`config.mk`:
```
export PLATFORM = asap7
export DESIGN_NAME = dmem_arbiter
export DESIGN_NICKNAME = d
export VERILOG_FILES = /design/src/rtl/dmem_arbiter.sv
export SDC_FILE = /design/constraint.sdc
export NUM_CORES = 1
export LEC_CHECK = 0
export ABC_AREA = 1
export CORE_ASPECT_RATIO = 0.7
export CORE_MARGIN = 1.5
export CORE_UTILIZATION = 30
export CORNER = BC
export DETAILED_ROUTE_END_ITERATION = 16
export DONT_BUFFER_PORTS = 1
export GPL_ROUTABILITY_DRIVEN = 0
export GPL_TIMING_DRIVEN = 0
export PLACE_DENSITY = 0.46
export SYNTH_ARGS = -nofsm -noshare
export SYNTH_HDL_FRONTEND = slang
export SYNTH_SLANG_ARGS = --single-unit
```
`constraint.sdc`:
```
# times in ps, capacitances in fF
create_clock -name clk -period 480 [get_ports clk]
set_clock_uncertainty 15 [all_clocks]
set_input_delay 24 -clock clk [delete_from_list [all_inputs] [get_ports clk]]
set_output_delay 24 -clock clk [all_outputs]
set_load 2 [all_outputs]
```
`src/rtl/dmem_arbiter.sv`:
```
// Round-robin arbiter sharing the dmem port between the core and a DMA requester.
// Optional stall/wait statistics counters are enabled by defining DMEM_ARB_STATS_EN.
module dmem_arbiter #(
    parameter int MAX_BURST = 4,
    parameter int AW        = 32,
    parameter int DW        = 32
) (
    input  logic          clk,
    input  logic          reset,
    input  logic          cpu_req,
    input  logic          cpu_we,
    input  logic [AW-1:0] cpu_addr,
    input  logic [DW-1:0] cpu_wdata,
    output logic [DW-1:0] cpu_rdata,
    output logic          cpu_stall,
    input  logic          dma_req,
    input  logic          dma_we,
    input  logic [AW-1:0] dma_addr,
    input  logic [DW-1:0] dma_wdata,
    output logic [DW-1:0] dma_rdata,
    output logic          dma_ack,
    output logic          mem_we,
    output logic [AW-1:0] mem_addr,
    output logic [DW-1:0] mem_wdata,
    input  logic [DW-1:0] mem_rdata,
    output logic [1:0]    owner,
    output logic [31:0]   cpu_stall_cnt,
    output logic [31:0]   dma_wait_cnt
);

    typedef enum logic [1:0] {
        ST_IDLE = 2'b00,
        ST_CPU  = 2'b01,
        ST_DMA  = 2'b10
    } state_t;

    localparam logic LAST_CPU = 1'b0;
    localparam logic LAST_DMA = 1'b1;

    state_t          r_state;
    state_t          w_state_nxt;
    state_t          w_oth_state;
    logic            r_last_owner;
    logic            w_last_nxt;
    logic [3:0]      r_cnt;
    logic [3:0]      w_cnt_nxt;
    logic [4:0]      w_cnt_inc;
    logic            w_own_req;
    logic            w_own_we;
    logic            w_own_id;
    logic [AW-1:0]   w_own_addr;
    logic [DW-1:0]   w_own_wdata;
    logic            w_oth_req;
    logic            w_cpu_ack;

    // State register: owner, tie-break history and burst length.
    always_ff @(posedge clk or posedge reset) begin
        if (reset) begin
            r_state      <= ST_IDLE;
            r_last_owner <= LAST_DMA;
            r_cnt        <= 4'd0;
        end else begin
            r_state      <= w_state_nxt;
            r_last_owner <= w_last_nxt;
            r_cnt        <= w_cnt_nxt;
        end
    end

    // Select the current owner's request and the waiting side's request.
    always_comb begin
        w_own_req   = 1'b0;
        w_own_we    = 1'b0;
        w_own_id    = LAST_CPU;
        w_own_addr  = '0;
        w_own_wdata = '0;
        w_oth_req   = 1'b0;
        w_oth_state = ST_IDLE;
        case (r_state)
            ST_CPU: begin
                w_own_req   = cpu_req;
                w_own_we    = cpu_we;
                w_own_id    = LAST_CPU;
                w_own_addr  = cpu_addr;
                w_own_wdata = cpu_wdata;
                w_oth_req   = dma_req;
                w_oth_state = ST_DMA;
            end
            ST_DMA: begin
                w_own_req   = dma_req;
                w_own_we    = dma_we;
                w_own_id    = LAST_DMA;
                w_own_addr  = dma_addr;
                w_own_wdata = dma_wdata;
                w_oth_req   = cpu_req;
                w_oth_state = ST_CPU;
            end
            default: begin
                w_own_req   = 1'b0;
                w_oth_state = ST_IDLE;
            end
        endcase
    end

    assign w_cnt_inc = {1'b0, r_cnt} + 5'd1;

    // Next owner: round-robin from IDLE, bounded tenure while the other side waits.
    always_comb begin
        w_state_nxt = r_state;
        w_last_nxt  = r_last_owner;
        w_cnt_nxt   = r_cnt;
        case (r_state)
            ST_IDLE: begin
                w_cnt_nxt = 4'd0;
                if (cpu_req && dma_req) begin
                    w_state_nxt = (r_last_owner == LAST_DMA) ? ST_CPU : ST_DMA;
                end else if (cpu_req) begin
                    w_state_nxt = ST_CPU;
                end else if (dma_req) begin
                    w_state_nxt = ST_DMA;
                end else begin
                    w_state_nxt = ST_IDLE;
                end
            end
            ST_CPU, ST_DMA: begin
                if (!w_own_req) begin
                    w_state_nxt = w_oth_req ? w_oth_state : ST_IDLE;
                    w_cnt_nxt   = 4'd0;
                    w_last_nxt  = w_own_id;
                // >= rather than == so a saturated tenure still yields once the other side asks
                end else if ((w_cnt_inc >= 5'(MAX_BURST)) && w_oth_req) begin
                    w_state_nxt = w_oth_state;
                    w_cnt_nxt   = 4'd0;
                    w_last_nxt  = w_own_id;
                end else if (w_cnt_inc > 5'(MAX_BURST)) begin
                    w_cnt_nxt = 4'(MAX_BURST);
                end else begin
                    w_cnt_nxt = w_cnt_inc[3:0];
                end
            end
            default: begin
                w_state_nxt = ST_IDLE;
                w_cnt_nxt   = 4'd0;
            end
        endcase
    end

    assign mem_we    = w_own_req & w_own_we & ~reset;
    assign mem_addr  = w_own_addr;
    assign mem_wdata = w_own_wdata;
    assign w_cpu_ack = (r_state == ST_CPU) & cpu_req;
    assign dma_ack   = (r_state == ST_DMA) & dma_req;
    assign cpu_stall = cpu_req & ~w_cpu_ack;
    assign cpu_rdata = mem_rdata;
    assign dma_rdata = mem_rdata;
    assign owner     = r_state;

`ifdef DMEM_ARB_STATS_EN
    logic [31:0] r_cpu_stall_cnt;
    logic [31:0] r_dma_wait_cnt;

    // Free-running stall and wait statistics; wrap naturally at 2^32.
    always_ff @(posedge clk or posedge reset) begin
        if (reset) begin
            r_cpu_stall_cnt <= 32'd0;
            r_dma_wait_cnt  <= 32'd0;
        end else begin
            if (cpu_stall) begin
                r_cpu_stall_cnt <= r_cpu_stall_cnt + 32'd1;
            end else begin
                r_cpu_stall_cnt <= r_cpu_stall_cnt;
            end
            if (dma_req && !dma_ack) begin
                r_dma_wait_cnt <= r_dma_wait_cnt + 32'd1;
            end else begin
                r_dma_wait_cnt <= r_dma_wait_cnt;
            end
        end
    end

    assign cpu_stall_cnt = r_cpu_stall_cnt;
    assign dma_wait_cnt  = r_dma_wait_cnt;
`else
    assign cpu_stall_cnt = 32'd0;
    assign dma_wait_cnt  = 32'd0;
`endif

endmodule

```
# Yosys cells after proc, flatten, opt, wreduce, memory -nomap -nowiden
# Cells that the tools add are included.
dict set report op_classes {
  n_addsub 1
  mul 0
  div 0
  magnitude_cmp 2
  n_eq_ne 4
  shifts 0
  muxes 21
  n_bitwise 7
  n_reduce_logical 5
}
# op n
set op_table {}
lappend op_table {{one-hot mux 32 bit (2 select lines)} 2}
lappend op_table {{two-way mux 4 bit} 4}
lappend op_table {{two-way mux 2 bit} 7}
lappend op_table {{one-hot mux 2 bit (2 select lines)} 2}
lappend op_table {{one-hot mux 1 bit (2 select lines)} 3}
lappend op_table {{adder 4 x 1 -> 5 bit (second input constant)} 1}
lappend op_table {{AND 1 bit} 5}
lappend op_table {{>= comparator 5 x 3 -> 1 bit (second input constant)} 1}
lappend op_table {{> comparator 5 x 3 -> 1 bit (second input constant)} 1}
lappend op_table {{two-way mux 1 bit} 3}
lappend op_table {{inequality test 3 bit (second input constant)} 1}
lappend op_table {{equality test 2 x 1 -> 1 bit (second input constant)} 1}
lappend op_table {{equality test 2 bit (second input constant)} 1}
lappend op_table {{logical AND 1 bit} 2}
lappend op_table {{zero test 2 bit} 1}
lappend op_table {{inequality test 2 x 1 -> 1 bit (second input constant)} 1}
lappend op_table {{NOT 1 bit} 2}
lappend op_table {{AND reduction 2 bit} 1}
lappend op_table {{OR reduction 2 bit} 1}
dict set report word_totals {
  register_bits 7
  latch_bits 0
  ram_bits 0
  mem_bits_ro 0
  inputBits 166
  out_inout_bits 197
  memories 0
}

# Longest topological paths before layout
# Gate-level depths: netlist of the first run.
dict set report logic_depth {
  ltp_word 6
  mapped_depth 8
}

# Least setup slack after synthesis of the first run
# Ideal clock, no wire load.
dict set report synth_path {
  path_kind {reg-to-output}
  start {reg r_state[0] (netlist: owner[0])}
  end {out mem_addr[22]}
  arrival_time_ps 152.9
  required_ps 441.0
  path_slack_ps 288.1
  stages_incl_launch_ff 6
  path_cell_list {DFFASRHQNx1 > INVx4 > NOR2x2 > BUFx6f > BUFx2 > AO22x1}
}
dict set report synth_via {
  elab_chain_len 2
  word_cells_on_any_way 3
}
# element line
set synth_lines {}
lappend synth_lines {{start: declaration} 40} ;# state_t r_state;
lappend synth_lines {{start signal: assignment} 63} ;# r_state <= w_state_nxt;
lappend synth_lines {{equality test 2 bit / equality test 2 x 1 -> 1 bit (equally long branches)} 78} ;# case (r_state)
lappend synth_lines {{one-hot mux 32 bit (2 select lines) (*)} 78}
lappend synth_lines {{end: declaration} 23} ;# output logic [AW-1:0] mem_addr,
# Every way passes the cells marked *; elsewhere a longest branch is shown, timed or not.

# Worst setup path in the final report of the first run
dict set report layout_path {
  start {reg r_state[0] (netlist: owner[0])}
  end {out mem_addr[26]}
}
# The elaborated chain is that of the path after synthesis.

==> metrics.cfg, run 1 <==
[floorplanning]
die_h_um = 10.8
core_area_um2 = 84.1
die_x_um = 14.2
start_util_pct = 31.1
dieArea_um2 = 153
io_pins = 363
num_rows = 28

[sta]
fmax_mhz = 4070
tightest_slew_ps = 53.8
relSlewSlack_pct = 83.2
drv_slew = 0
setup_slack_ps = 235
final_hold_viol_count = 0
whs_ps = 2.82
totalNegativeSetupSlack_ps = 0
setup_viol = 0
finalCritPeriodShare_pct = 51.1
rsz0062_at_grt = false
finalCriticalPeriod_ps = 245

[cells_and_area]
final_core_util_pct = 37.2
stdcell_count = 393
fillCellCount = 431
final_nets = 505
synthToLayoutAreaGrowth_pct = 19.6
final-seq-area_um2 = 2.27
multi_input_area_um2 = 12.6
diodes = 0
drive_gt1_share_pct = 46.9

[worst_setup_path]
r2r_slack_ps = 285
cp_cell_sequence = INVx4 > NOR2x2 > BUFx6f > BUFx2 > AO22x1
arrival_ps = 206
worstSetupStartpointType = flip-flop
crit_type = flip-flop to output pin
required_ps = 441
cp_num_cells = 5
reg2regPathDepth = 6
critical_path_buf_inv_count = 3
max_stage_delay_ps = 61
critical_path.top_delay_family = flip-flops
slowest_stage = DFFASRHQNx1
path_max_fanout = 10
end_kind = output pin

[clocking]
clockBufferDepth = 2
cts_buffers = 3
cts.sinks = 6
tritoncts = built
h-tree-depth = 1
clock_tree.root_cell = BUFx4
clock_latency_ps = 33
cts_setup_buffers = 0
path_clk_slew_ps = 8

[placement]
place_ws_ps = 269
dpl.hpwl_um = 1240
place_inst = 387
numPortBuffers = 0

[routing]
drc = 0
vias_per_cell = 6.46
drt_first_pass_iters = 2
drt_wl_total_um = 1320
dr_wl_m4_um = 323
vias = 2540
m2_length_um = 361
drt_iter0_drc = 34
m3_length_um = 394
ant_nets = 0
wl_per_cell_um = 3.37

[yosys]
synth.distinct_cells = 21
synthFlopType = DFFASRHQNx1
ys_warn_count = 1
seq_area_frac_synth_pct = 8.70
synth_top_cell_by_area = BUFx2
synthAdderAreaFrac_pct = 0
yosys-top-cells-area = BUFx2 (40%), AO22x1 (33%), DFFASRHQNx1 (8.7%)
synth_area_per_cell_um2 = 0.0995
synthCells = 263
synth_xor_area_share_pct = 0
synth_comb_area_leader = buffers and inverters
ys_ff_latch = 6
synth-compound-area-share_pct = 40.1
netlist_area_um2 = 26.2
async_flop_share_pct = 100
netlist.area_leader.share_pct = 39.6
yosys.area_share.simple_pct = 7.97

[pwr]
p_sw_w = 0.000227
powerDensity_nw_per_um2 = 12700
power_frac_seq_pct = 9.1
clkPwrFrac_pct = 5.3
cellLeakagePower_nw = 15.1
p_comb_share_pct = 85.6
p_int_w = 0.000169
ir_drop_uv = 2570
switching_share_pct = 57.4

[job]
drv_cap = 0

[global_route]
grt_pass1_vias = 2536
grt_max_degree = 11
grtUsageTotal_pct = 9.38
grt_pass1_wl_um = 1710
overflow = 0

[status]
outcome = complete, no violations

[worst_hold_path]
min_path_type = input port to asynchronous set/reset pin

## worst min-delay path, stage by stage
cell,delay (ps)
BUFx2,10
BUFx2,12
INVx1,6
BUFx2,19
## state kept, by name (all words and copies together) (netlist names)
name	count
r_cnt	3
owner	2
r_last_owner	1
## cell usage in the layout (no fill, tap or decap), types with 3 or more instances in the layout
cell type,count
AO22x1,65
DFFASRHQNx1,6
AOI21x1,3
TIEHIx1,6
OAI21x1,9
INVx1,5
NOR2x1,7
NAND2x1,7
BUFx6f,3
TIELOx1,64
BUFx4,3
NOR2x2,3
BUFx2,145
## final timing paths
path,start,endpoint
worst max-delay path,owner[0],mem_addr[26]
worst min-delay path,reset,r_cnt[2]
worst max register to register,owner[0],owner[0]
worst min register to register,r_last_owner,r_last_owner
max in group asynchronous,reset,r_last_owner
min in group clk,cpu_req,owner[1]
## layer usage
metal  part of all wire [%]  vias to the layer above  global-route usage, %
M7                        0                        -                      0
M6                        0                        0                      0
M5                       19                        0                   8.08
M4                       24                      211                   10.8
M3                       30                      424                   13.3
M2                       27                     1040                   15.6
M1                        -                      865                      -
## synth_stat cells, types with 2 or more instances
master,instances
BUFx2,142
AO22x1,65
OAI21x1,9
NAND2x1,7
NOR2x1,7
DFFASRHQNx1,6
INVx1,5
AOI21x1,3
BUFx6f,3
NOR2x2,3
AND3x1,2
AO21x1,2
## metrics by stage
step / total power, W / instance area, µm²
after floorplan: 0.000335 / 29.1
after global placement: 0.000378 / 30.8
after detailed placement: 0.000378 / 30.8
after CTS: 0.000401 / 31.3
after global routing: 0.000416 / 31.3
final: 0.000396 / 31.3
## power by group through the flow
stage          registers [W]  logic, W  clock network, W
6_report           0.0000358  0.000339         0.0000211
3_5_place_dp       0.0000361  0.000341                 0
5_1_grt            0.0000363  0.000358         0.0000224
3_3_place_gp       0.0000361  0.000342                 0
4_1_cts            0.0000358  0.000343         0.0000213
2_1_floorplan      0.0000353  0.000300                 0
## cells by family (layout without fill, tap and decap cells)
kind of cell           after synthesis  count (layout)
AND/OR/NAND/NOR                     21              21
buffers and inverters              152             158
other                                2              70
AO/OA/AOI/OAI                       82              82
flip-flops                           6               6
## what timing repair did
item	in CTS	in global routing
hold buffers	3	0
hold endpoints to repair	6	0
gates resized for setup	0	0
setup endpoints to repair	0	0
## cell type report
type                    count  share of cell area [%]
well taps                  56                    5.22
multi-input cells         103                    40.2
inverters                   7                    1.35
repair buffers              3                   0.699
flip-flops and latches      6                    7.27
clock buffers               3                   0.979
tie cells                  70                    9.79
plain buffers             145                    34.5
Note: power is estimated with default switching activity, not from simulation.
==> run 2: changes to the inputs <==
Clock period 480 ps to 260 ps, I/O delays scaled along.
==> metrics.cfg, run 2 (synthesis results as in run 1) <==
[routing]
ant_nets = 0
drt_first_pass_iters = 3
m2_length_um = 355
drt_iter0_drc = 33
drt_wl_total_um = 1330
dr_wl_m4_um = 330
m3_length_um = 393
drc = 0
wl_per_cell_um = 3.35
vias_per_cell = 6.45
vias = 2555

[clocking]
path_clk_slew_ps = 8
cts_buffers = 3
clockBufferDepth = 2
cts_resized = 0
cts_setup_buffers = 0
clock_latency_ps = 33
cts.sinks = 6
clock_tree.root_cell = BUFx4
h-tree-depth = 1
cts_hold_buf = 6
tritoncts = built

[sta]
finalCritPeriodShare_pct = 90.1
setup_viol = 0
totalNegativeSetupSlack_ps = 0
tightest_slew_ps = 53.8
relSlewSlack_pct = 83.2
final_hold_viol_count = 0
rsz0062_at_grt = false
finalCriticalPeriod_ps = 234
setup_slack_ps = 25.7
fmax_mhz = 4270
drv_slew = 0

[floorplanning]
core_area_um2 = 84.1
start_util_pct = 31.1
dieArea_um2 = 153
num_rows = 28
die_h_um = 10.8
die_x_um = 14.2
io_pins = 363

[cells_and_area]
finalInstanceArea_um2 = 31.5
layout_commonest_cell = BUFx2
largest_reg_flops = 3
regMostFlops = r_cnt
diodes = 0
fillCellCount = 432
final_cell_mix = BUFx2 (148), AO22x1 (65), TIELOx1 (64)
drive_gt1_share_pct = 47.4
synthToLayoutAreaGrowth_pct = 20.5
final_nets = 508

[placement]
place_ws_ps = 60.4
dpl_cell_area_um2 = 30.8
numPortBuffers = 0
dpl.hpwl_um = 1240

[worst_setup_path]
worstSetupStartpointType = flip-flop
crit_type = flip-flop to output pin
arrival_ps = 206
path_max_fanout = 10
required_ps = 232
end_kind = output pin

[global_route]
grt_max_degree = 11
grt_pass1_wl_um = 1720
grt_pass1_vias = 2555
grtUsageTotal_pct = 9.40
overflow = 0

[pwr]
finalPower_w = 0.000735
powerDensity_nw_per_um2 = 23300
cellLeakagePower_nw = 15.2
ir_drop_uv = 4750

[job]
drv_cap = 0

[status]
outcome = complete, no violations

[worst_hold_path]
min_path_type = input port to flip-flop

[run 2: through the flow]
step / hold WS (ps) / util, % / std cells
finish: 3.18 / 37.5 / 396
floorplan: -4.55 / - / 331
global placement: -5.61 / 36.6 / 387
detailed placement: -5.55 / 36.6 / 387
global route: 5.17 / 37.5 / 396
CTS: 3.49 / 37.5 / 396
[run 2: routing by layer]
layer  part of all wire (%)  up-vias  global-route usage, %
M1                        -      871                      -
M2                       27     1038                   15.6
M3                       30      435                   13.4
M4                       25      211                   10.7
M5                       19        0                   8.10
M6                        0        0                      0
M7                        0        -                      0
[run 2: report_power, final]
group	total, W	internal [W]	switching [W]
clock network	0.0000389	0.0000273	0.0000115
logic	0.000630	0.000237	0.000393
registers	0.0000662	0.0000499	0.0000163
[run 2: cell type report]
class	count	area [µm²]	share of cell area (%)
inverters	7	0.423	1.34
plain buffers	145	10.8	34.2
flip-flops and latches	6	2.27	7.22
repair buffers	6	0.437	1.39
well taps	56	1.63	5.18
clock buffers	3	0.306	0.972
tie cells	70	3.06	9.72
multi-input cells	103	12.6	39.9
[run 2: path summary, 6_finish.rpt]
check	from	end	slack (ps)	depth (start not counted)
max reg2reg	owner[0]	owner[0]	65	6
max in group asynchronous	reset	r_last_owner	206	5
min reg2reg	r_last_owner	r_last_owner	27	1
min	dma_req	owner[0]	3	5
min in group asynchronous	reset	r_cnt[2]	4	5
max	owner[0]	mem_addr[26]	26	5
[run 2: critical path: stages (launching register included)]
cell         delay [ps]
DFFASRHQNx1          61
INVx4                18
NOR2x2               18
BUFx6f               20
BUFx2                23
AO22x1               30
==> run 3: changes to the inputs <==
Settings changed: RECOVER_POWER set to 100.
==> metrics.cfg, run 3 (synthesis results as in run 1) <==
[status]
outcome = complete, no violations

[worst_setup_path]
crit_type = flip-flop to output pin
r2r-start = owner[1]
r2r-end = owner[0]
cp_cell_sequence = BUFx2 > INVx1 > NOR2x2 > BUFx6f > BUFx2 > AO22x1
end_kind = output pin
path_max_fanout = 10
worstSetupStartpointType = flip-flop
reg2regPathDepth = 7
max_stage_delay_ps = 37
path_common_cell = BUFx2
required_ps = 232
arrival_ps = 212
slowest_stage = DFFASRHQNx1
r2r_slack_ps = 52

[floorplanning]
num_rows = 28
io_pins = 363
die_x_um = 14.2
die_h_um = 10.8
core_area_um2 = 84.1
dieArea_um2 = 153
start_util_pct = 31.1

[cells_and_area]
final_cell_mix = BUFx2 (149), AO22x1 (65), TIELOx1 (64)
final_core_util_pct = 37.3
stdcell_count = 396
layout_commonest_cell = BUFx2
synthToLayoutAreaGrowth_pct = 19.9
regMostFlops = r_cnt
diodes = 0
final_nets = 508
drive_gt1_share_pct = 47.1
largest_reg_flops = 3

[sta]
finalCriticalPeriod_ps = 240
relSlewSlack_pct = 83.2
totalNegativeSetupSlack_ps = 0
drv_slew = 0
final_hold_viol_count = 0
tightest_slew_ps = 53.8
setup_slack_ps = 19.6
setup_viol = 0
finalCritPeriodShare_pct = 92.5
fmax_mhz = 4160
rsz0062_at_grt = false

[worst_hold_path]
min_path_type = input port to flip-flop
whs_endpoint = owner[0]
holdCritStartpoint = dma_req
hold_depth = 5

[clocking]
clockBufferDepth = 2
cts.sinks = 6
cts_hold_buf = 6
path_clk_slew_ps = 8
cts_buffers = 3
cts_setup_buffers = 0
tritoncts = built
cts_resized = 0
clock_tree.root_cell = BUFx4
clock_latency_ps = 33
h-tree-depth = 1

[global_route]
overflow = 0
grtUsageTotal_pct = 9.40
grt_max_degree = 11
grt_pass1_vias = 2555
grt_pass1_wl_um = 1720

[placement]
place_inst = 387
dpl.hpwl_um = 1240
numPortBuffers = 0
place_ws_ps = 60.4

[routing]
drt_wl_total_um = 1330
ant_nets = 0
vias_per_cell = 6.45
vias = 2555
drt_first_pass_iters = 3
wl_per_cell_um = 3.35
drt_iter0_drc = 29
drc = 0

[pwr]
finalPower_w = 0.000726
powerDensity_nw_per_um2 = 23100
cellLeakagePower_nw = 15.0
ir_drop_uv = 4720

[job]
drv_cap = 0

==> run 3: cell count changes in the layout (fill, tap and decap cells not counted) <==
cell    delta
BUFx6f     -1
INVx1      +1
BUFx2      +1
INVx6      -1
==> run 3: stage by stage <==
stage                     instance area (µm²)  hold slack (ps)
after floorplan                          29.1            -4.55
after global placement                   30.8            -5.61
after detailed placement                 30.8            -5.55
after CTS                                31.5             3.49
after global routing                     31.4             5.18
final                                    31.4             3.19
==> run 3: area by class of cell <==
cell class | instances | area, µm²
Buffer | 145 | 10.7
Clock buffer | 3 | 0.306
Fill cell | 434 | 52.7
Inverter | 7 | 0.350
Multi-Input combinational cell | 103 | 12.6
Sequential cell | 6 | 2.27
Tap cell | 56 | 1.63
Tie cell | 70 | 3.06
Timing Repair Buffer | 6 | 0.437
==> run 3: worst max path at each step <==
stage	from	endpoint	cells past startpoint
global placement	owner[0]	mem_addr[24]	5
finish	owner[1]	mem_addr[19]	6
detailed placement	owner[0]	mem_addr[24]	5
global route	owner[1]	mem_addr[19]	6
CTS	owner[0]	mem_addr[24]	5
floorplan	owner[0]	owner[0]	6
==> run 3: report_power, final <==
part | internal [W] | switching [W] | total [W]
sequential | 0.0000499 | 0.0000155 | 0.0000654
combinational | 0.000232 | 0.000390 | 0.000621
clock | 0.0000273 | 0.0000115 | 0.0000389
==> run 3: worst max-delay path, delay by kind of cell, from the launching register on <==
family | cells | cell delay (ps)
AO/OA/AOI/OAI | 1 | 27
buffers and inverters | 4 | 90
AND/OR/NAND/NOR | 1 | 22
flip-flops | 1 | 37
==> run 3: layer usage <==
layer	wire length (µm)	track usage [%]	up-vias
M1	-	-	871
M2	355	15.6	1038
M3	393	13.4	435
M4	330	10.7	211
M5	248	8.10	0
M6	0	0	0
M7	0	0	-
